==> config.mk <==
export PLATFORM = asap7
export DESIGN_NAME = instruction_fetch
export DESIGN_NICKNAME = d
export VERILOG_FILES = /design/src/rtl/instruction_fetch_pkg.sv /design/src/rtl/instruction_fetch_skid_fifo.sv /design/src/rtl/instruction_fetch.sv
export SDC_FILE = /design/constraint.sdc
export NUM_CORES = 1
export LEC_CHECK = 0
export BUFFER_PORTS_ARGS = -buffer_cell BUFx2_ASAP7_75t_R
export CORE_MARGIN = 3
export CORE_UTILIZATION = 40
export CORNER = TC
export DETAILED_ROUTE_END_ITERATION = 16
export HOLD_SLACK_MARGIN = 12.0
export SLEW_MARGIN = 20
export SYNTH_ARGS = -nofsm -noshare
export SYNTH_HDL_FRONTEND = slang
export SYNTH_SLANG_ARGS = --single-unit
==> constraint.sdc <==
# times in ps, capacitances in fF
create_clock -name clk -period 530 [get_ports clk]
set_clock_uncertainty 15 [all_clocks]
set_input_delay 79.5 -clock clk [delete_from_list [all_inputs] [get_ports clk]]
set_output_delay 79.5 -clock clk [all_outputs]
set_load 3 [all_outputs]
==> src/rtl/instruction_fetch_pkg.sv <==
// Shared definitions for the instruction fetch unit: data width, instruction
// size, PC increment and the buffered {pc, instr} entry type.
package instruction_fetch_pkg;

    localparam int unsigned DATA_BITS   = 32;
    localparam int unsigned INSTR_BYTES = 4;

    // Sequential fetch step in bytes.
    localparam logic [DATA_BITS-1:0] PC_INC = DATA_BITS'(INSTR_BYTES);

    typedef struct packed {
        logic [DATA_BITS-1:0] pc;
        logic [DATA_BITS-1:0] instr;
    } fetch_entry_t;

    // Force a byte address onto an instruction boundary.
    function automatic logic [DATA_BITS-1:0] align_pc(input logic [DATA_BITS-1:0] pc);
        return {pc[DATA_BITS-1:2], 2'b00};
    endfunction

endpackage

==> src/rtl/instruction_fetch_skid_fifo.sv <==
// Two-entry {pc, instr} buffer between the memory response and decode.
// The head entry lives in its own register so the consumer sees registered data.
module instruction_fetch_skid_fifo
    import instruction_fetch_pkg::*;
(
    input  logic         clk,
    input  logic         rst,
    input  logic         push_i,
    input  fetch_entry_t push_data_i,
    input  logic         pop_i,
    input  logic         flush_i,
    output fetch_entry_t head_o,
    output logic [1:0]   count_o
);

    fetch_entry_t head_q, head_d;
    fetch_entry_t tail_q, tail_d;
    logic [1:0]   count_q, count_d;

    // Next-state: flush wins, otherwise shift on pop and fill the first free slot on push.
    always_comb begin
        head_d  = head_q;
        tail_d  = tail_q;
        count_d = count_q;
        if (flush_i) begin
            count_d = 2'd0;
        end else begin
            case (count_q)
                2'd0: begin
                    if (push_i) begin
                        head_d  = push_data_i;
                        count_d = 2'd1;
                    end
                end
                2'd1: begin
                    if (push_i && pop_i) begin
                        head_d = push_data_i;
                    end else if (push_i) begin
                        tail_d  = push_data_i;
                        count_d = 2'd2;
                    end else if (pop_i) begin
                        count_d = 2'd0;
                    end
                end
                2'd2: begin
                    // Push without pop cannot occur when full: the issue rule stops it.
                    if (pop_i) begin
                        head_d = tail_q;
                        if (push_i) begin
                            tail_d = push_data_i;
                        end else begin
                            count_d = 2'd1;
                        end
                    end
                end
                default: begin
                    count_d = 2'd0;
                end
            endcase
        end
    end

    // State registers with synchronous reset clearing data and occupancy.
    always_ff @(posedge clk) begin
        if (rst) begin
            head_q  <= '0;
            tail_q  <= '0;
            count_q <= 2'd0;
        end else begin
            head_q  <= head_d;
            tail_q  <= tail_d;
            count_q <= count_d;
        end
    end

    assign head_o  = head_q;
    assign count_o = count_q;

endmodule

==> src/rtl/instruction_fetch.sv <==
// Instruction fetch unit: drives the synchronous-read instruction memory,
// buffers returned words and hands {pc, instruction} to decode over valid/ready.
// Execute redirects flush the buffer and restart fetch at the new target.
// Build option FETCH_BYPASS_EN: when the buffer is empty, the returning memory
// word is presented to decode combinationally, saving one cycle of latency.
module instruction_fetch
    import instruction_fetch_pkg::*;
#(
    parameter int unsigned          ADDR_BITS = 10,
    parameter logic [DATA_BITS-1:0] RESET_PC  = 32'h0000_0000
) (
    input  logic                 clk,
    input  logic                 rst,
    output logic [ADDR_BITS-1:0] im_address,
    input  logic [DATA_BITS-1:0] im_instruction,
    input  logic                 redirect_valid,
    input  logic [DATA_BITS-1:0] redirect_pc,
    output logic                 out_valid,
    input  logic                 out_ready,
    output logic [DATA_BITS-1:0] out_instruction,
    output logic [DATA_BITS-1:0] out_pc
);

    logic [DATA_BITS-1:0] req_pc_q, req_pc_d;
    logic [DATA_BITS-1:0] resp_pc_q, resp_pc_d;
    logic                 resp_valid_q, resp_valid_d;

    logic [DATA_BITS-1:0] target_pc;
    logic [DATA_BITS-1:0] fetch_pc;
    logic [1:0]           count;
    logic [2:0]           next_count;
    fetch_entry_t         head;
    fetch_entry_t         resp_entry;
    logic                 bypass;
    logic                 deq;
    logic                 issue;
    logic                 fifo_push;
    logic                 fifo_pop;

    // Address bits outside the memory window and the byte offset are intentionally dropped.
    logic unused_addr_bits;
    assign unused_addr_bits = ^{fetch_pc[DATA_BITS-1:ADDR_BITS+2], fetch_pc[1:0],
                                redirect_pc[1:0]};

    assign target_pc  = align_pc(redirect_pc);
    assign fetch_pc   = redirect_valid ? target_pc : req_pc_q;
    assign im_address = fetch_pc[ADDR_BITS+1:2];

    assign resp_entry = '{pc: resp_pc_q, instr: im_instruction};

`ifdef FETCH_BYPASS_EN
    assign bypass = (count == 2'd0) && resp_valid_q;
`else
    assign bypass = 1'b0;
`endif

    // Decode-facing outputs: buffer head, or the live memory word when bypassing.
    always_comb begin
        out_valid       = (count != 2'd0) || bypass;
        out_pc          = bypass ? resp_pc_q : head.pc;
        out_instruction = bypass ? im_instruction : head.instr;
    end

    assign deq        = out_valid && out_ready;
    assign next_count = {1'b0, count} + {2'b00, resp_valid_q} - {2'b00, deq};
    assign issue      = (next_count < 3'd2);

    // A bypassed word taken by decode is never written into the buffer.
    assign fifo_push = resp_valid_q && !(bypass && out_ready);
    assign fifo_pop  = deq && !bypass;

    instruction_fetch_skid_fifo u_fifo (
        .clk         (clk),
        .rst         (rst),
        .push_i      (fifo_push),
        .push_data_i (resp_entry),
        .pop_i       (fifo_pop),
        .flush_i     (redirect_valid),
        .head_o      (head),
        .count_o     (count)
    );

    // Request sequencing: redirect restarts at the target, otherwise issue only with room.
    always_comb begin
        req_pc_d     = req_pc_q;
        resp_pc_d    = resp_pc_q;
        resp_valid_d = 1'b0;
        if (redirect_valid) begin
            resp_valid_d = 1'b1;
            resp_pc_d    = target_pc;
            req_pc_d     = target_pc + PC_INC;
        end else if (issue) begin
            resp_valid_d = 1'b1;
            resp_pc_d    = req_pc_q;
            req_pc_d     = req_pc_q + PC_INC;
        end
    end

    // Request state registers; reset drops any in-flight response.
    always_ff @(posedge clk) begin
        if (rst) begin
            req_pc_q     <= RESET_PC;
            resp_pc_q    <= '0;
            resp_valid_q <= 1'b0;
        end else begin
            req_pc_q     <= req_pc_d;
            resp_pc_q    <= resp_pc_d;
            resp_valid_q <= resp_valid_d;
        end
    end

endmodule
; ---- Word-level counts from Yosys, hierarchy flattened
; Index checks and enable logic that the tools add are counted.
[op_classes]
addsub = 4
order_cmp = 1
n_eq_ne = 8
muxes = 22
n_bitwise = 1
reduce_logical = 11
[op_table]
columns = operator, count
row1 = $mux 64, 6
row2 = $pmux 64 s3, 1
row3 = $mux 32, 4
row4 = $pmux 64 s2, 1
row5 = $add 32x3->32 const B, 2
row6 = $mux 12, 1
row7 = $mux 2, 6
row8 = $reduce_and 5->1, 2
row9 = $ne 2x2->1 const B, 4
row10 = $pmux 2 s3, 1
row11 = $reduce_bool 2->1, 3
row12 = $reduce_and 4->1, 1
row13 = $add 2x1->3, 1
row14 = $lt 3x2->1 const B, 1
row15 = $ne 3x3->1 const B, 1
row16 = $reduce_bool 3->1, 1
row17 = $sub 3x1->3, 1
row18 = $eq 2x1->1 const B, 1
row19 = $eq 2x2->1 const B, 1
row20 = $logic_and 1x1->1, 2
row21 = $logic_not 2->1, 1
row22 = $mux 1, 2
row23 = $ne 2x1->1 const B, 1
row24 = $reduce_or 2->1, 1
row25 = $not 1->1, 1
[totals]
reg_bits = 195
input_bits = 68
out_inout_bits = 75

; ---- Logic depth before layout (Yosys ltp)
; Gate-level depths: netlist (run 1).
[depth]
depth_word = 6
ltp_mapped = 10

; ---- Modules after synthesis
; Synthesis (run 1) repeated with hierarchy kept, for this count alone.
[unflattened]
hier_cells = 1224
hier_area_um2 = 162.246
[by_module_without_submodules]
columns = mod, n_inst, cells_each, area_each_um2, seq_area_each_um2
row1 = instruction_fetch_skid_fifo, 1, 755, 105.209, 37.908
row2 = instruction_fetch, 1, 469, 57.037, 17.788

; ---- Least setup slack after synthesis (run 1)
; No wires, ideal clock.
[synth_path]
path_type = input to output
from = in redirect_valid
to = out im_address[0]
t_arrival_ps = 285.9
required_ps = 435.5
path_slack_ps = 149.6
path_stages = 9
n_path_buf = 6
path_cell_list = BUFx6f > BUFx12f > BUFx4f > BUFx2 > BUFx2 > NAND2x1 > OA21x2 > INVx1 > BUFx2
[synth_between]
elab_chain_len = 1
[synth_rtl]
columns = item, line
row1 = from (decl), instruction_fetch.sv:16  ; input logic redirect_valid,
row2 = $mux 12, instruction_fetch.sv:46  ; assign fetch_pc = redirect_valid ? target_pc : req_pc_q;
row3 = to (decl), instruction_fetch.sv:14  ; output logic [ADDR_BITS-1:0] im_address,
; Every way passes these cells.

; ---- Worst setup path after layout (run 1)
[layout_path]
from = reg u_fifo.count_q[0] (netlist: u_fifo.count_o[0])
to = reg u_fifo.head_q, in the netlist u_fifo.head_o[42]
[layout_between]
elab_chain_len = 5
elab_cells_between_ends = 12
[layout_rtl]
columns = item, line
row1 = from (decl), instruction_fetch_skid_fifo.sv:18  ; logic [1:0] count_q, count_d;
row2 = from (signal assigned), instruction_fetch_skid_fifo.sv:72  ; count_q <= count_d;
row3 = $reduce_bool 2->1, instruction_fetch.sv:59  ; out_valid = (count != 2'd0) || bypass;
row4 = $logic_and 1x1->1, instruction_fetch.sv:64  ; assign deq = out_valid && out_ready;
row5 = $logic_and 1x1->1, instruction_fetch_skid_fifo.sv:36  ; if (push_i && pop_i) begin
row6 = $ne 2x1->1 (no source line), --
row7 = $reduce_and 5->1 (no source line), --
row8 = to (signal assigned), instruction_fetch_skid_fifo.sv:66  ; head_q <= '0;
row9 = to (signal assigned), instruction_fetch_skid_fifo.sv:70  ; head_q <= head_d;
row10 = to (decl), instruction_fetch_skid_fifo.sv:16  ; fetch_entry_t head_q, head_d;
; Several ways; a longest one is shown, not always the timed one.
; A chain may end at the register's enable or synchronous reset.

==> report_table.html, run 1 <==
<table>
<tr><th>Metric</th><th>Value</th></tr>
<tr><th colspan="2">Outcome</th></tr>
<tr><td>Run status</td><td>finished, final reports clean</td></tr>
<tr><th colspan="2">Min path</th></tr>
<tr><td>Origin of the worst min-delay path</td><td>redirect_pc[31]</td></tr>
<tr><td>Kind of path behind the tightest hold check</td><td>primary input to flop</td></tr>
<tr><th colspan="2">Logic synthesis</th></tr>
<tr><td>Cell area after technology mapping</td><td>141.4 um2</td></tr>
<tr><td>Fraction of registers with async set/reset</td><td>0</td></tr>
<tr><td>Share of the yosys chip area belonging to registers</td><td>0.3856</td></tr>
<tr><td>Unique masters post-synth</td><td>39</td></tr>
<tr><td>Cell accounting for the most synthesized area</td><td>DFFHQNx1</td></tr>
<tr><td>Number of warnings printed during yosys synthesis</td><td>1</td></tr>
<tr><td>Share of the synthesized area in the top cell type</td><td>0.3856</td></tr>
<tr><td>Synthesis-stage register bit count</td><td>187</td></tr>
<tr><td>Main flop type after synthesis</td><td>DFFHQNx1</td></tr>
<tr><td>Mapped Avg Cell Area</td><td>0.1308 um2</td></tr>
<tr><td>Area contributors post-synth</td><td>DFFHQNx1 (39%), OA211x2 (13%), NAND2x1 (8.7%), AOI211x1 (7.8%), BUFx2 (5.3%)</td></tr>
<tr><td>Mapped Cells</td><td>1,081</td></tr>
<tr><th colspan="2">Worst setup path</th></tr>
<tr><td>Critical path endpoint category</td><td>flop</td></tr>
<tr><td>Slowest cell on the critical path</td><td>DFFHQNx1</td></tr>
<tr><td>Minimum setup slack among reg-to-reg paths</td><td>103 ps</td></tr>
<tr><td>Startpoint of the most critical register-to-register path</td><td>u_fifo.count_o[0]$_SDFFE_PP0P_</td></tr>
<tr><td>Arrival time at the worst endpoint</td><td>485 ps</td></tr>
<tr><td>Worst stage delay on the critical path</td><td>109 ps</td></tr>
<tr><td>Buffers &amp; Inverters on Critical Path</td><td>1</td></tr>
<tr><td>Maximum fanout count along the critical path</td><td>35</td></tr>
<tr><td>Category of the critical setup timing path</td><td>flop to flop</td></tr>
<tr><td>Worst-path cell chain</td><td>NOR2x1 -&gt; OR3x1 -&gt; AOI21x1 -&gt; BUFx6f -&gt; OA211x2 -&gt; AOI211x1</td></tr>
<tr><td>Dominant delay contributor by cell family on the critical path</td><td>compound AO/OA/AOI/OAI gates</td></tr>
<tr><td>Data required time of the critical path</td><td>588 ps</td></tr>
<tr><td>Start point of the critical path</td><td>u_fifo.count_o[0]$_SDFFE_PP0P_</td></tr>
<tr><td>Crit path launch type</td><td>flop</td></tr>
<tr><th colspan="2">Drt</th></tr>
<tr><td>Number of vias after detailed routing</td><td>9,988</td></tr>
<tr><td>M4 Routed Length</td><td>378 um</td></tr>
<tr><td>Total routed wirelength</td><td>3.341 mm</td></tr>
<tr><td>Wire length on M2</td><td>1.407 mm</td></tr>
<tr><td>Via density per instance</td><td>7.498</td></tr>
<tr><td>Number of optimization iterations in the first detailed-route pass</td><td>4</td></tr>
<tr><td>Average wire per standard cell</td><td>2.508 um</td></tr>
<tr><td>Post-route DRC</td><td>0</td></tr>
<tr><td>Residual antenna-violating net count after detailed routing</td><td>0</td></tr>
<tr><td>Iteration-0 DRC count of the detailed router</td><td>211</td></tr>
<tr><td>M3 wirelength from detailed routing</td><td>1.432 mm</td></tr>
<tr><th colspan="2">Clock tree</th></tr>
<tr><td>Number of instances resized during post-cts repair</td><td>0</td></tr>
<tr><td>Number of buffers added by the clock tree synthesis step</td><td>17</td></tr>
<tr><td>Clock insertion delay at the later pin of the skew report</td><td>87 ps</td></tr>
<tr><td>Total number of H-tree levels</td><td>4</td></tr>
<tr><td>Clock-pin slew on the worst setup and hold paths</td><td>20 ps</td></tr>
<tr><td>Clock root buffer</td><td>BUFx4</td></tr>
<tr><td>Post-CTS setup buffer count</td><td>0</td></tr>
<tr><td>Clk sinks</td><td>187</td></tr>
<tr><td>TritonCTS clock tree</td><td>done</td></tr>
<tr><td>Maximum buffer depth of the clock tree</td><td>2</td></tr>
<tr><th colspan="2">Floorplan</th></tr>
<tr><td>Starting density of the core</td><td>0.4110</td></tr>
<tr><td>Num rows</td><td>68</td></tr>
<tr><td>Horiz. Die Dim</td><td>24.80 um</td></tr>
<tr><td>Area of the placeable core</td><td>344.0 um2</td></tr>
<tr><td>Die H</td><td>24.80 um</td></tr>
<tr><td>I/O pin count</td><td>143</td></tr>
<tr><td>Die footprint</td><td>615.1 um2</td></tr>
<tr><th colspan="2">GRT</th></tr>
<tr><td>GRT Overall Usage</td><td>0.06346</td></tr>
<tr><td>Remaining global-route overflow</td><td>0</td></tr>
<tr><td>First-pass GRT wire length</td><td>5.011 mm</td></tr>
<tr><td>Vias in the first global route</td><td>8,974</td></tr>
<tr><td>Largest net degree at the start of global routing</td><td>87</td></tr>
<tr><th colspan="2">STA</th></tr>
<tr><td>Final sum of negative setup slack</td><td>0 ps</td></tr>
<tr><td>RSZ-0062 raised after global routing</td><td>false</td></tr>
<tr><td>Highest attainable clock frequency</td><td>2.343 GHz</td></tr>
<tr><td>Setup violators final</td><td>0</td></tr>
<tr><td>Total count of max-transition violations in the final report</td><td>0</td></tr>
<tr><td>Final hold violation count</td><td>0</td></tr>
<tr><td>Fin crit share</td><td>0.8053</td></tr>
<tr><td>Worst slew margin</td><td>0.3114</td></tr>
<tr><td>Slew @ Worst Pin</td><td>220.4 ps</td></tr>
<tr><td>Final Critical Period</td><td>426.8 ps</td></tr>
<tr><td>Smallest setup slack after layout</td><td>103.2 ps</td></tr>
<tr><th colspan="2">Layout</th></tr>
<tr><td>Final cell utilization of the core</td><td>0.4611</td></tr>
<tr><td>Most frequent cells in the layout</td><td>DFFHQNx1 (187), BUFx2 (170), OA211x2 (152), NAND2x1 (140), INVx1 (108)</td></tr>
<tr><td>Final-layout fill cell count</td><td>1,758</td></tr>
<tr><td>Fraction of layout cells with a size suffix above 1</td><td>0.3846</td></tr>
<tr><td>Relative area change from synthesis to final layout</td><td>12.17%</td></tr>
<tr><td>Most common cell after layout, fill and taps aside</td><td>DFFHQNx1</td></tr>
<tr><td># diodes</td><td>0</td></tr>
<tr><td>Net count of the finished layout</td><td>1,253</td></tr>
<tr><th colspan="2">Power</th></tr>
<tr><td>Lkg Pwr</td><td>135.8 nW</td></tr>
<tr><td>Peak ir drop on the vdd network</td><td>2379 uV</td></tr>
<tr><td>Ratio of total power to cell area</td><td>6094 nW/um2</td></tr>
<tr><th colspan="2">Run</th></tr>
<tr><td># Max-Cap Violations</td><td>0</td></tr>
<tr><th colspan="2">Placed design</th></tr>
<tr><td>IO Port Bufs</td><td>138</td></tr>
<tr><td>RePlAce Congestion</td><td>0.5527</td></tr>
<tr><td>Pre-CTS setup slack</td><td>88.12 ps</td></tr>
<tr><td>Detailed placer's ending HPWL</td><td>2.315 mm</td></tr>
</table>
[registers in the layout, summed over array words and instances, names as in the netlist]
signal / cells
u_fifo.head_o: 62
u_fifo.tail_q: 62
u_fifo.count_o: 2
resp_pc_q: 30
resp_valid_q: 1
req_pc_q: 30
[what timing repair did]
action | CTS | global route
hold endpoints to repair | 32 | 5
setup endpoints to repair | 0 | 0
hold buffers | 32 | 1
[path summary, 6_finish.rpt]
check             cells past startpoint                              to
setup / recovery                      6  u_fifo.head_o[42]$_SDFFE_PP0P_
hold / removal                        4      resp_pc_q[31]$_SDFFE_PP0P_
hold reg to reg                       1  u_fifo.head_o[37]$_SDFFE_PP0P_
setup reg to reg                      6  u_fifo.head_o[42]$_SDFFE_PP0P_
[per-stage QoR]
stage / hold slack (ps) / instances / power (mW) / cell area [um2]
2_1_floorplan: 41.38 / 1082 / 0.5878 / 141.5
4_1_cts: 14.39 / 1329 / 0.9727 / 157.7
5_1_grt: 12.59 / 1332 / 0.9946 / 158.6
6_report: 18.34 / 1332 / 0.9666 / 158.6
3_5_place_dp: 42.75 / 1267 / 0.6223 / 149.3
3_3_place_gp: 43.10 / 1267 / 0.6218 / 149.3
[power breakdown]
group / switching, mW / internal, mW
sequential: 0.0172 / 0.444
combinational: 0.0793 / 0.0713
clock: 0.166 / 0.189
[per-layer routing]
metal,vias to the layer above,part of all wire,track usage
M2,5434,0.42,0.1532
M4,90,0.11,0.02919
M3,503,0.43,0.1103
M6,0,0,0
M5,0,0.037,0.01879
M7,-,0,0
M1,3961,-,-
[area by class of cell]
type | count | area, um2 | share of cell area
tie cells | 2 | 0.08748 | 0.0005515
clock inverters | 7 | 1.429 | 0.009008
repair buffers | 195 | 15.70 | 0.09900
clock buffers | 23 | 4.607 | 0.02905
well taps | 136 | 3.966 | 0.02500
multi-input cells | 673 | 73.51 | 0.4635
flip-flops and latches | 187 | 54.53 | 0.3438
inverters | 109 | 4.782 | 0.03015
[logic make-up (layout without fill, tap and decap cells)]
family          after synthesis  count (layout)  share of synthesized area
compound gates              360             360                     0.3089
simple gates                298             298                     0.1938
buf+inv                     220             334                    0.09434
flops                       187             187                     0.3856
xor+xnor                     15              15                    0.01701
other cells                   1               2                  0.0003093
[worst reg2reg max path, stage delays in order, from the launching register on]
cell and delay, ps:
DFFHQNx1 109, NOR2x1 48, OR3x1 41, AOI21x1 81
BUFx6f 57, OA211x2 50, AOI211x1 12
[synthesized netlist by cell type, types with 2 or more instances]
| cell type | n |
|---|---|
| AO22x1 | 3 |
| OR2x2 | 7 |
| OAI21x1 | 12 |
| XNOR2x2 | 10 |
| NOR2x1 | 38 |
| BUFx4f | 2 |
| OA211x2 | 152 |
| OR4x1 | 5 |
| AO32x1 | 6 |
| XOR2x2 | 5 |
| DFFHQNx1 | 187 |
| NAND2x1 | 140 |
| AND5x1 | 4 |
| OA21x2 | 26 |
| NAND3x1 | 8 |
| INVx1 | 109 |
| BUFx6f | 2 |
| AO22x2 | 3 |
| AND3x1 | 18 |
| BUFx3 | 4 |
| BUFx2 | 102 |
| AOI22x1 | 4 |
| AND4x1 | 10 |
| OR5x1 | 2 |
| AOI21x1 | 11 |
| NOR3x1 | 3 |
| AND2x2 | 24 |
| AO21x1 | 75 |
| OR3x1 | 37 |
| AOI211x1 | 63 |
No activity file was read; power rests on OpenSTA's default activity.
==> run 2, diff against run 1 <==
- ABC_AREA: default -> 1
- clock period: 530 -> 420 ps (I/O delays scaled with it)
==> report_table.html, run 2 <==
<table>
<tr><th>Metric</th><th>Value</th></tr>
<tr><th colspan="2">Outcome</th></tr>
<tr><td>Run status</td><td>finished, final reports clean</td></tr>
<tr><th colspan="2">Logic synthesis</th></tr>
<tr><td>Mapped Avg Cell Area</td><td>0.1238 um2</td></tr>
<tr><td>Share of the synthesized area in the top cell type</td><td>0.3730</td></tr>
<tr><td>Largest family of logic cells by synthesized area</td><td>simple AND/OR/NAND/NOR gates</td></tr>
<tr><td>Main flop type after synthesis</td><td>DFFHQNx1</td></tr>
<tr><td>Synthesis-stage register bit count</td><td>187</td></tr>
<tr><td>Cell accounting for the most synthesized area</td><td>DFFHQNx1</td></tr>
<tr><td>Cell with the most instances after synthesis</td><td>NAND2x1</td></tr>
<tr><td>Share of the yosys chip area belonging to registers</td><td>0.3730</td></tr>
<tr><td>Fraction of registers with async set/reset</td><td>0</td></tr>
<tr><td>Adder and majority cell fraction of the synthesized area</td><td>0</td></tr>
<tr><td>Area fraction in and, or, nand and nor cells after synthesis</td><td>0.2665</td></tr>
<tr><td>Unique masters post-synth</td><td>28</td></tr>
<tr><td>Cell area after technology mapping</td><td>146.2 um2</td></tr>
<tr><td>Mapped Cells</td><td>1,181</td></tr>
<tr><td>Top cells by instance count after synthesis</td><td>NAND2x1 (266), DFFHQNx1 (187), OA211x2 (125)</td></tr>
<tr><td>Number of warnings printed during yosys synthesis</td><td>1</td></tr>
<tr><td>Post-synthesis xor/xnor area fraction</td><td>0.01765</td></tr>
<tr><td>Compound-cell area share of the yosys netlist</td><td>0.2527</td></tr>
<tr><td>Area contributors post-synth</td><td>DFFHQNx1 (37%), NAND2x1 (16%), OA211x2 (10%), OA21x2 (6.6%), NOR2x1 (6.3%)</td></tr>
<tr><th colspan="2">STA</th></tr>
<tr><td>Final hold violation count</td><td>0</td></tr>
<tr><td>Final sum of negative setup slack</td><td>0 ps</td></tr>
<tr><td>Smallest setup slack after layout</td><td>18.80 ps</td></tr>
<tr><td>Setup violators final</td><td>0</td></tr>
<tr><td>RSZ-0062 raised after global routing</td><td>false</td></tr>
<tr><td>Fin crit share</td><td>0.9552</td></tr>
<tr><td>Total count of max-transition violations in the final report</td><td>0</td></tr>
<tr><td>Highest attainable clock frequency</td><td>2.493 GHz</td></tr>
<tr><td>Slew @ Worst Pin</td><td>153.7 ps</td></tr>
<tr><td>Worst slew margin</td><td>0.5196</td></tr>
<tr><td>Final Critical Period</td><td>401.2 ps</td></tr>
<tr><th colspan="2">Layout</th></tr>
<tr><td>Non-filler cells in the finished layout</td><td>1,499</td></tr>
<tr><td>Most common cell after layout, fill and taps aside</td><td>NAND2x1</td></tr>
<tr><td>Net count of the finished layout</td><td>1,416</td></tr>
<tr><td># diodes</td><td>0</td></tr>
<tr><td>Fraction of layout cells with a size suffix above 1</td><td>0.4100</td></tr>
<tr><td>Final-layout fill cell count</td><td>1,772</td></tr>
<tr><td>Most frequent cells in the layout</td><td>NAND2x1 (266), BUFx2 (215), DFFHQNx1 (187), OA211x2 (125), INVx1 (121)</td></tr>
<tr><td>Relative area change from synthesis to final layout</td><td>15.42%</td></tr>
<tr><td>Final cell utilization of the core</td><td>0.4751</td></tr>
<tr><th colspan="2">Clock tree</th></tr>
<tr><td>Clk sinks</td><td>187</td></tr>
<tr><td>Post-CTS setup buffer count</td><td>0</td></tr>
<tr><td>Number of instances resized during post-cts repair</td><td>0</td></tr>
<tr><td>Clock insertion delay at the later pin of the skew report</td><td>88 ps</td></tr>
<tr><td>Number of buffers added by the clock tree synthesis step</td><td>17</td></tr>
<tr><td>TritonCTS clock tree</td><td>done</td></tr>
<tr><td>Maximum buffer depth of the clock tree</td><td>2</td></tr>
<tr><td>Clock-pin slew on the worst setup and hold paths</td><td>18 ps</td></tr>
<tr><td>Total number of H-tree levels</td><td>4</td></tr>
<tr><td>Clock root buffer</td><td>BUFx4</td></tr>
<tr><th colspan="2">Drt</th></tr>
<tr><td>M4 Routed Length</td><td>233 um</td></tr>
<tr><td>Number of vias after detailed routing</td><td>9,822</td></tr>
<tr><td>Wire length on M2</td><td>1.382 mm</td></tr>
<tr><td>Post-route DRC</td><td>0</td></tr>
<tr><td>Total routed wirelength</td><td>3.038 mm</td></tr>
<tr><td>Iteration-0 DRC count of the detailed router</td><td>206</td></tr>
<tr><td>M3 wirelength from detailed routing</td><td>1.275 mm</td></tr>
<tr><td>Residual antenna-violating net count after detailed routing</td><td>0</td></tr>
<tr><td>Average wire per standard cell</td><td>2.027 um</td></tr>
<tr><td>Via density per instance</td><td>6.552</td></tr>
<tr><td>Number of optimization iterations in the first detailed-route pass</td><td>4</td></tr>
<tr><th colspan="2">Min path</th></tr>
<tr><td>Kind of path behind the tightest hold check</td><td>primary input to flop</td></tr>
<tr><th colspan="2">Floorplan</th></tr>
<tr><td>Die footprint</td><td>630.9 um2</td></tr>
<tr><td>Horiz. Die Dim</td><td>25.12 um</td></tr>
<tr><td>Die H</td><td>25.12 um</td></tr>
<tr><td>Num rows</td><td>69</td></tr>
<tr><td>I/O pin count</td><td>143</td></tr>
<tr><td>Starting density of the core</td><td>0.4117</td></tr>
<tr><td>Area of the placeable core</td><td>355.1 um2</td></tr>
<tr><th colspan="2">Worst setup path</th></tr>
<tr><td>Category of the critical setup timing path</td><td>flop to flop</td></tr>
<tr><td>Arrival time at the worst endpoint</td><td>467 ps</td></tr>
<tr><td>Crit path launch type</td><td>flop</td></tr>
<tr><td>Worst stage delay on the critical path</td><td>82 ps</td></tr>
<tr><td>Maximum fanout count along the critical path</td><td>60</td></tr>
<tr><td>Critical path endpoint category</td><td>flop</td></tr>
<tr><td>Worst-path cell chain</td><td>NAND2x2 -&gt; BUFx6f -&gt; BUFx24 -&gt; BUFx24 -&gt; NAND2x1 -&gt; OA21x2 -&gt; NAND2x1 -&gt; OA211x2</td></tr>
<tr><td>Slowest cell on the critical path</td><td>DFFHQNx1</td></tr>
<tr><td>Data required time of the critical path</td><td>486 ps</td></tr>
<tr><th colspan="2">Placed design</th></tr>
<tr><td>Number of placed instances, taps included</td><td>1,387</td></tr>
<tr><td>IO Port Bufs</td><td>138</td></tr>
<tr><td>Detailed placer's ending HPWL</td><td>2.237 mm</td></tr>
<tr><td>Pre-CTS setup slack</td><td>32.03 ps</td></tr>
<tr><td>RePlAce Congestion</td><td>0.5552</td></tr>
<tr><th colspan="2">GRT</th></tr>
<tr><td>Vias in the first global route</td><td>8,773</td></tr>
<tr><td>Remaining global-route overflow</td><td>0</td></tr>
<tr><td>GRT Overall Usage</td><td>0.05753</td></tr>
<tr><td>Largest net degree at the start of global routing</td><td>126</td></tr>
<tr><td>First-pass GRT wire length</td><td>4.753 mm</td></tr>
<tr><th colspan="2">Run</th></tr>
<tr><td># Max-Cap Violations</td><td>0</td></tr>
<tr><th colspan="2">Power</th></tr>
<tr><td>Lkg Pwr</td><td>148.9 nW</td></tr>
<tr><td>Ratio of total power to cell area</td><td>7433 nW/um2</td></tr>
<tr><td>Peak ir drop on the vdd network</td><td>2800 uV</td></tr>
<tr><td>Post-route total power</td><td>1.254 mW</td></tr>
</table>
[run 2: cell count changes in the layout (fill, tap and decap cells not counted), sizes merged, moves of 29 or more]
cell / change
NAND2: +137
NOR2: +73
OA21: +68
AOI211: -54
AO21: -51
BUF: +44
OR3: -37
AOI21: +29
[run 2: worst max-delay path: cells and delay by family (launching register included)]
| family | cells | cell delay (ps) |
|---|---|---|
| flip-flops | 1 | 82 |
| AND/OR/NAND/NOR | 3 | 57 |
| buffers and inverters | 3 | 117 |
| AO/OA/AOI/OAI | 2 | 64 |
[run 2: kinds of logic (layout without fill, tap and decap cells)]
family,after synthesis,count (layout)
buffers and inverters,220,399
other,1,2
AO/OA/AOI/OAI,329,329
flip-flops,187,187
XOR/XNOR,16,16
AND/OR/NAND/NOR,428,428
[run 2: cell type report]
| class | instances | area, um2 | area share |
|---|---|---|---|
| tie cells | 2 | 0.08748 | 0.0005184 |
| well taps | 138 | 4.024 | 0.02385 |
| inverters | 126 | 5.599 | 0.03318 |
| repair buffers | 241 | 19.70 | 0.1167 |
| clock buffers | 21 | 4.330 | 0.02566 |
| clock inverters | 11 | 1.983 | 0.01175 |
| multi-input cells | 773 | 78.48 | 0.4651 |
| flip-flops and latches | 187 | 54.53 | 0.3232 |
[run 2: stage by stage]
| stage | instance area, um2 | hold slack [ps] |
|---|---|---|
| after floorplan | 146.2 | 36.39 |
| after global placement | 155.9 | 38.35 |
| after detailed placement | 155.9 | 38.44 |
| after CTS | 167.9 | 12.99 |
| after global routing | 168.7 | 14.90 |
| final | 168.7 | 17.29 |
[run 2: layer usage]
metal	global-route usage	part of all wire	up-vias
M1	-	-	4142
M2	0.1406	0.45	5197
M3	0.09862	0.42	383
M4	0.02145	0.077	98
M5	0.02157	0.048	2
M6	0	0	0
M7	0	0	-
[run 2: worst paths after layout]
| check | startpoint | endpoint | slack, ps | cells after the start |
|---|---|---|---|---|
| max | u_fifo.count_o[0]$_SDFFE_PP0P_ | u_fifo.head_o[36]$_SDFFE_PP0P_ | 19 | 8 |
| min | redirect_pc[30] | req_pc_q[30]$_SDFFE_PP0P_ | 17 | 5 |
| max reg2reg | u_fifo.count_o[0]$_SDFFE_PP0P_ | u_fifo.head_o[36]$_SDFFE_PP0P_ | 19 | 8 |
| min reg2reg | resp_pc_q[15]$_SDFFE_PP0P_ | resp_pc_q[15]$_SDFFE_PP0P_ | 38 | 1 |
[run 2: report_power, final]
part           switching [mW]  leakage [nW]  internal (mW)
logic                   0.123          99.3          0.105
registers              0.0146          41.7          0.562
clock network           0.218          7.92          0.231
total                   0.356           149          0.898
[run 2: repair_timing]
action                                  CTS  global route
hold buffers                             78             0
endpoints found under the hold margin    47             0
endpoints found under the setup margin    0             0
==> run 3, diff against run 2 <==
--- a/config.mk
+++ b/config.mk
@@ -14,2 +14,3 @@
 export HOLD_SLACK_MARGIN = 12.0
+export PLACE_DENSITY_LB_ADDON = 0.1
 export SLEW_MARGIN = 20
--- a/constraint.sdc
+++ b/constraint.sdc
@@ -5,2 +5,2 @@
 set_output_delay 63 -clock clk [all_outputs]
-set_load 3 [all_outputs]
+set_load 5 [all_outputs]
==> report_table.html, run 3 (synthesis gave the netlist of run 2 again) <==
<table>
<tr><th>Metric</th><th>Value</th></tr>
<tr><th colspan="2">Floorplan</th></tr>
<tr><td>Die H</td><td>25.12 um</td></tr>
<tr><td>Horiz. Die Dim</td><td>25.12 um</td></tr>
<tr><td>Die footprint</td><td>630.9 um2</td></tr>
<tr><td>I/O pin count</td><td>143</td></tr>
<tr><td>Num rows</td><td>69</td></tr>
<tr><td>Area of the placeable core</td><td>355.1 um2</td></tr>
<tr><td>Starting density of the core</td><td>0.4117</td></tr>
<tr><th colspan="2">Worst setup path</th></tr>
<tr><td>Category of the critical setup timing path</td><td>flop to flop</td></tr>
<tr><td>Data required time of the critical path</td><td>482 ps</td></tr>
<tr><td>Crit path launch type</td><td>flop</td></tr>
<tr><td>Worst-path cell chain</td><td>NAND2x2 -&gt; BUFx6f -&gt; BUFx24 -&gt; BUFx24 -&gt; NAND2x1 -&gt; OA21x2 -&gt; NAND2x1 -&gt; OA211x2</td></tr>
<tr><td>Worst stage delay on the critical path</td><td>81 ps</td></tr>
<tr><td>Buffers &amp; Inverters on Critical Path</td><td>3</td></tr>
<tr><td>Dominant delay contributor by cell family on the critical path</td><td>buffers and inverters</td></tr>
<tr><td>Maximum fanout count along the critical path</td><td>60</td></tr>
<tr><td>Arrival time at the worst endpoint</td><td>427 ps</td></tr>
<tr><td>Slowest cell on the critical path</td><td>DFFHQNx1</td></tr>
<tr><td>Critical path endpoint category</td><td>flop</td></tr>
<tr><th colspan="2">Clock tree</th></tr>
<tr><td>Clock root buffer</td><td>BUFx4</td></tr>
<tr><td>Total number of H-tree levels</td><td>4</td></tr>
<tr><td>Clock-pin slew on the worst setup and hold paths</td><td>19 ps</td></tr>
<tr><td>Number of buffers inserted by hold repair at cts</td><td>77</td></tr>
<tr><td>Clock insertion delay at the later pin of the skew report</td><td>88 ps</td></tr>
<tr><td>Clk sinks</td><td>187</td></tr>
<tr><td>Post-CTS setup buffer count</td><td>0</td></tr>
<tr><td>TritonCTS clock tree</td><td>done</td></tr>
<tr><td>Maximum buffer depth of the clock tree</td><td>2</td></tr>
<tr><td>Number of instances resized during post-cts repair</td><td>0</td></tr>
<tr><td>Number of buffers added by the clock tree synthesis step</td><td>17</td></tr>
<tr><th colspan="2">GRT</th></tr>
<tr><td>Vias in the first global route</td><td>8,757</td></tr>
<tr><td>GRT Overall Usage</td><td>0.05764</td></tr>
<tr><td>Remaining global-route overflow</td><td>0</td></tr>
<tr><td>First-pass GRT wire length</td><td>4.715 mm</td></tr>
<tr><td>Largest net degree at the start of global routing</td><td>126</td></tr>
<tr><th colspan="2">Power</th></tr>
<tr><td>Peak ir drop on the vdd network</td><td>2976 uV</td></tr>
<tr><td>Ratio of total power to cell area</td><td>7556 nW/um2</td></tr>
<tr><td>Lkg Pwr</td><td>148.5 nW</td></tr>
<tr><td>Post-route total power</td><td>1.268 mW</td></tr>
<tr><th colspan="2">STA</th></tr>
<tr><td>Worst slew margin</td><td>0.3494</td></tr>
<tr><td>Slew @ Worst Pin</td><td>208.2 ps</td></tr>
<tr><td>Total count of max-transition violations in the final report</td><td>0</td></tr>
<tr><td>Final hold violation count</td><td>0</td></tr>
<tr><td>Fin crit share</td><td>0.8687</td></tr>
<tr><td>RSZ-0062 raised after global routing</td><td>false</td></tr>
<tr><td>Setup violators final</td><td>0</td></tr>
<tr><td>Final Critical Period</td><td>364.8 ps</td></tr>
<tr><td>Final sum of negative setup slack</td><td>0 ps</td></tr>
<tr><td>Highest attainable clock frequency</td><td>2.741 GHz</td></tr>
<tr><td>Hold_ws</td><td>17.89 ps</td></tr>
<tr><th colspan="2">Drt</th></tr>
<tr><td>M4 Routed Length</td><td>233 um</td></tr>
<tr><td>M3 wirelength from detailed routing</td><td>1.266 mm</td></tr>
<tr><td>Residual antenna-violating net count after detailed routing</td><td>0</td></tr>
<tr><td>Number of optimization iterations in the first detailed-route pass</td><td>4</td></tr>
<tr><td>Average wire per standard cell</td><td>2.040 um</td></tr>
<tr><td>Number of vias after detailed routing</td><td>9,839</td></tr>
<tr><td>Total routed wirelength</td><td>3.062 mm</td></tr>
<tr><td>Wire length on M2</td><td>1.433 mm</td></tr>
<tr><td>Post-route DRC</td><td>0</td></tr>
<tr><td>Iteration-0 DRC count of the detailed router</td><td>166</td></tr>
<tr><td>Via density per instance</td><td>6.555</td></tr>
<tr><th colspan="2">Layout</th></tr>
<tr><td>Fraction of layout cells with a size suffix above 1</td><td>0.4109</td></tr>
<tr><td>Relative area change from synthesis to final layout</td><td>14.78%</td></tr>
<tr><td>Most frequent cells in the layout</td><td>NAND2x1 (266), BUFx2 (217), DFFHQNx1 (187), OA211x2 (125), INVx1 (121)</td></tr>
<tr><td>Most common cell after layout, fill and taps aside</td><td>NAND2x1</td></tr>
<tr><td>Net count of the finished layout</td><td>1,418</td></tr>
<tr><td># diodes</td><td>0</td></tr>
<tr><td>Final cell utilization of the core</td><td>0.4725</td></tr>
<tr><td>Non-filler cells in the finished layout</td><td>1,501</td></tr>
<tr><th colspan="2">Placed design</th></tr>
<tr><td>IO Port Bufs</td><td>138</td></tr>
<tr><td>Detailed placer's ending HPWL</td><td>2.199 mm</td></tr>
<tr><td>RePlAce Congestion</td><td>0.5524</td></tr>
<tr><td>Number of placed instances, taps included</td><td>1,387</td></tr>
<tr><th colspan="2">Run</th></tr>
<tr><td># Max-Cap Violations</td><td>0</td></tr>
<tr><th colspan="2">Min path</th></tr>
<tr><td>Kind of path behind the tightest hold check</td><td>primary input to flop</td></tr>
<tr><th colspan="2">Outcome</th></tr>
<tr><td>Run status</td><td>finished, final reports clean</td></tr>
</table>
run 3: cell types whose count changed in the layout (fill, tap and decap cells not counted), sizes merged:
| cell | delta |
|---|---|
| BUF | +4 |
| CKINVDC | -4 |
| INV | +2 |
run 3: area by class of cell:
cell class / instances / area (um2)
Timing Repair Buffer: 243 / 19.55
Tie cell: 2 / 0.08748
Multi-Input combinational cell: 773 / 78.48
Clock inverter: 9 / 0.8748
Inverter: 126 / 5.599
Sequential cell: 187 / 54.53
Fill cell: 1899 / 187.3
Tap cell: 138 / 4.024
Clock buffer: 23 / 4.651
run 3: worst paths after layout:
check	from	to	slack, ps	cells past startpoint
setup / recovery	u_fifo.count_o[0]$_SDFFE_PP0P_	u_fifo.head_o[40]$_SDFFE_PP0P_	55	8
hold / removal	redirect_pc[10]	req_pc_q[10]$_SDFFE_PP0P_	18	5
setup reg to reg	u_fifo.count_o[0]$_SDFFE_PP0P_	u_fifo.head_o[40]$_SDFFE_PP0P_	55	8
hold reg to reg	resp_pc_q[14]$_SDFFE_PP0P_	resp_pc_q[14]$_SDFFE_PP0P_	38	1
run 3: metrics by stage:
stage | setup WS (ps) | instance area [um2]
global route | 42.98 | 167.8
floorplan | 97.91 | 146.2
detailed placement | 20.72 | 155.6
global placement | 23.22 | 155.6
CTS | 65.43 | 166.7
finish | 55.16 | 167.8
run 3: metal layers:
metal / vias up / track usage
M7: - / 0
M5: 2 / 0.02027
M6: 0 / 0
M2: 5270 / 0.1426
M1: 4146 / -
M4: 98 / 0.02404
M3: 323 / 0.09645
run 3: worst register-to-register path, delay by kind of cell (launching register included):
| family | cells | stage delay, ps |
|---|---|---|
| DFF | 1 | 81 |
| AOI/OAI and AO/OA | 2 | 64 |
| buffers and inverters | 3 | 119 |
| and+or+nand+nor | 3 | 77 |
run 3: power breakdown:
part           internal, mW  switching [mW]
combinational         0.105           0.135
clock                 0.241           0.209
sequential            0.563          0.0144
total                 0.909           0.359
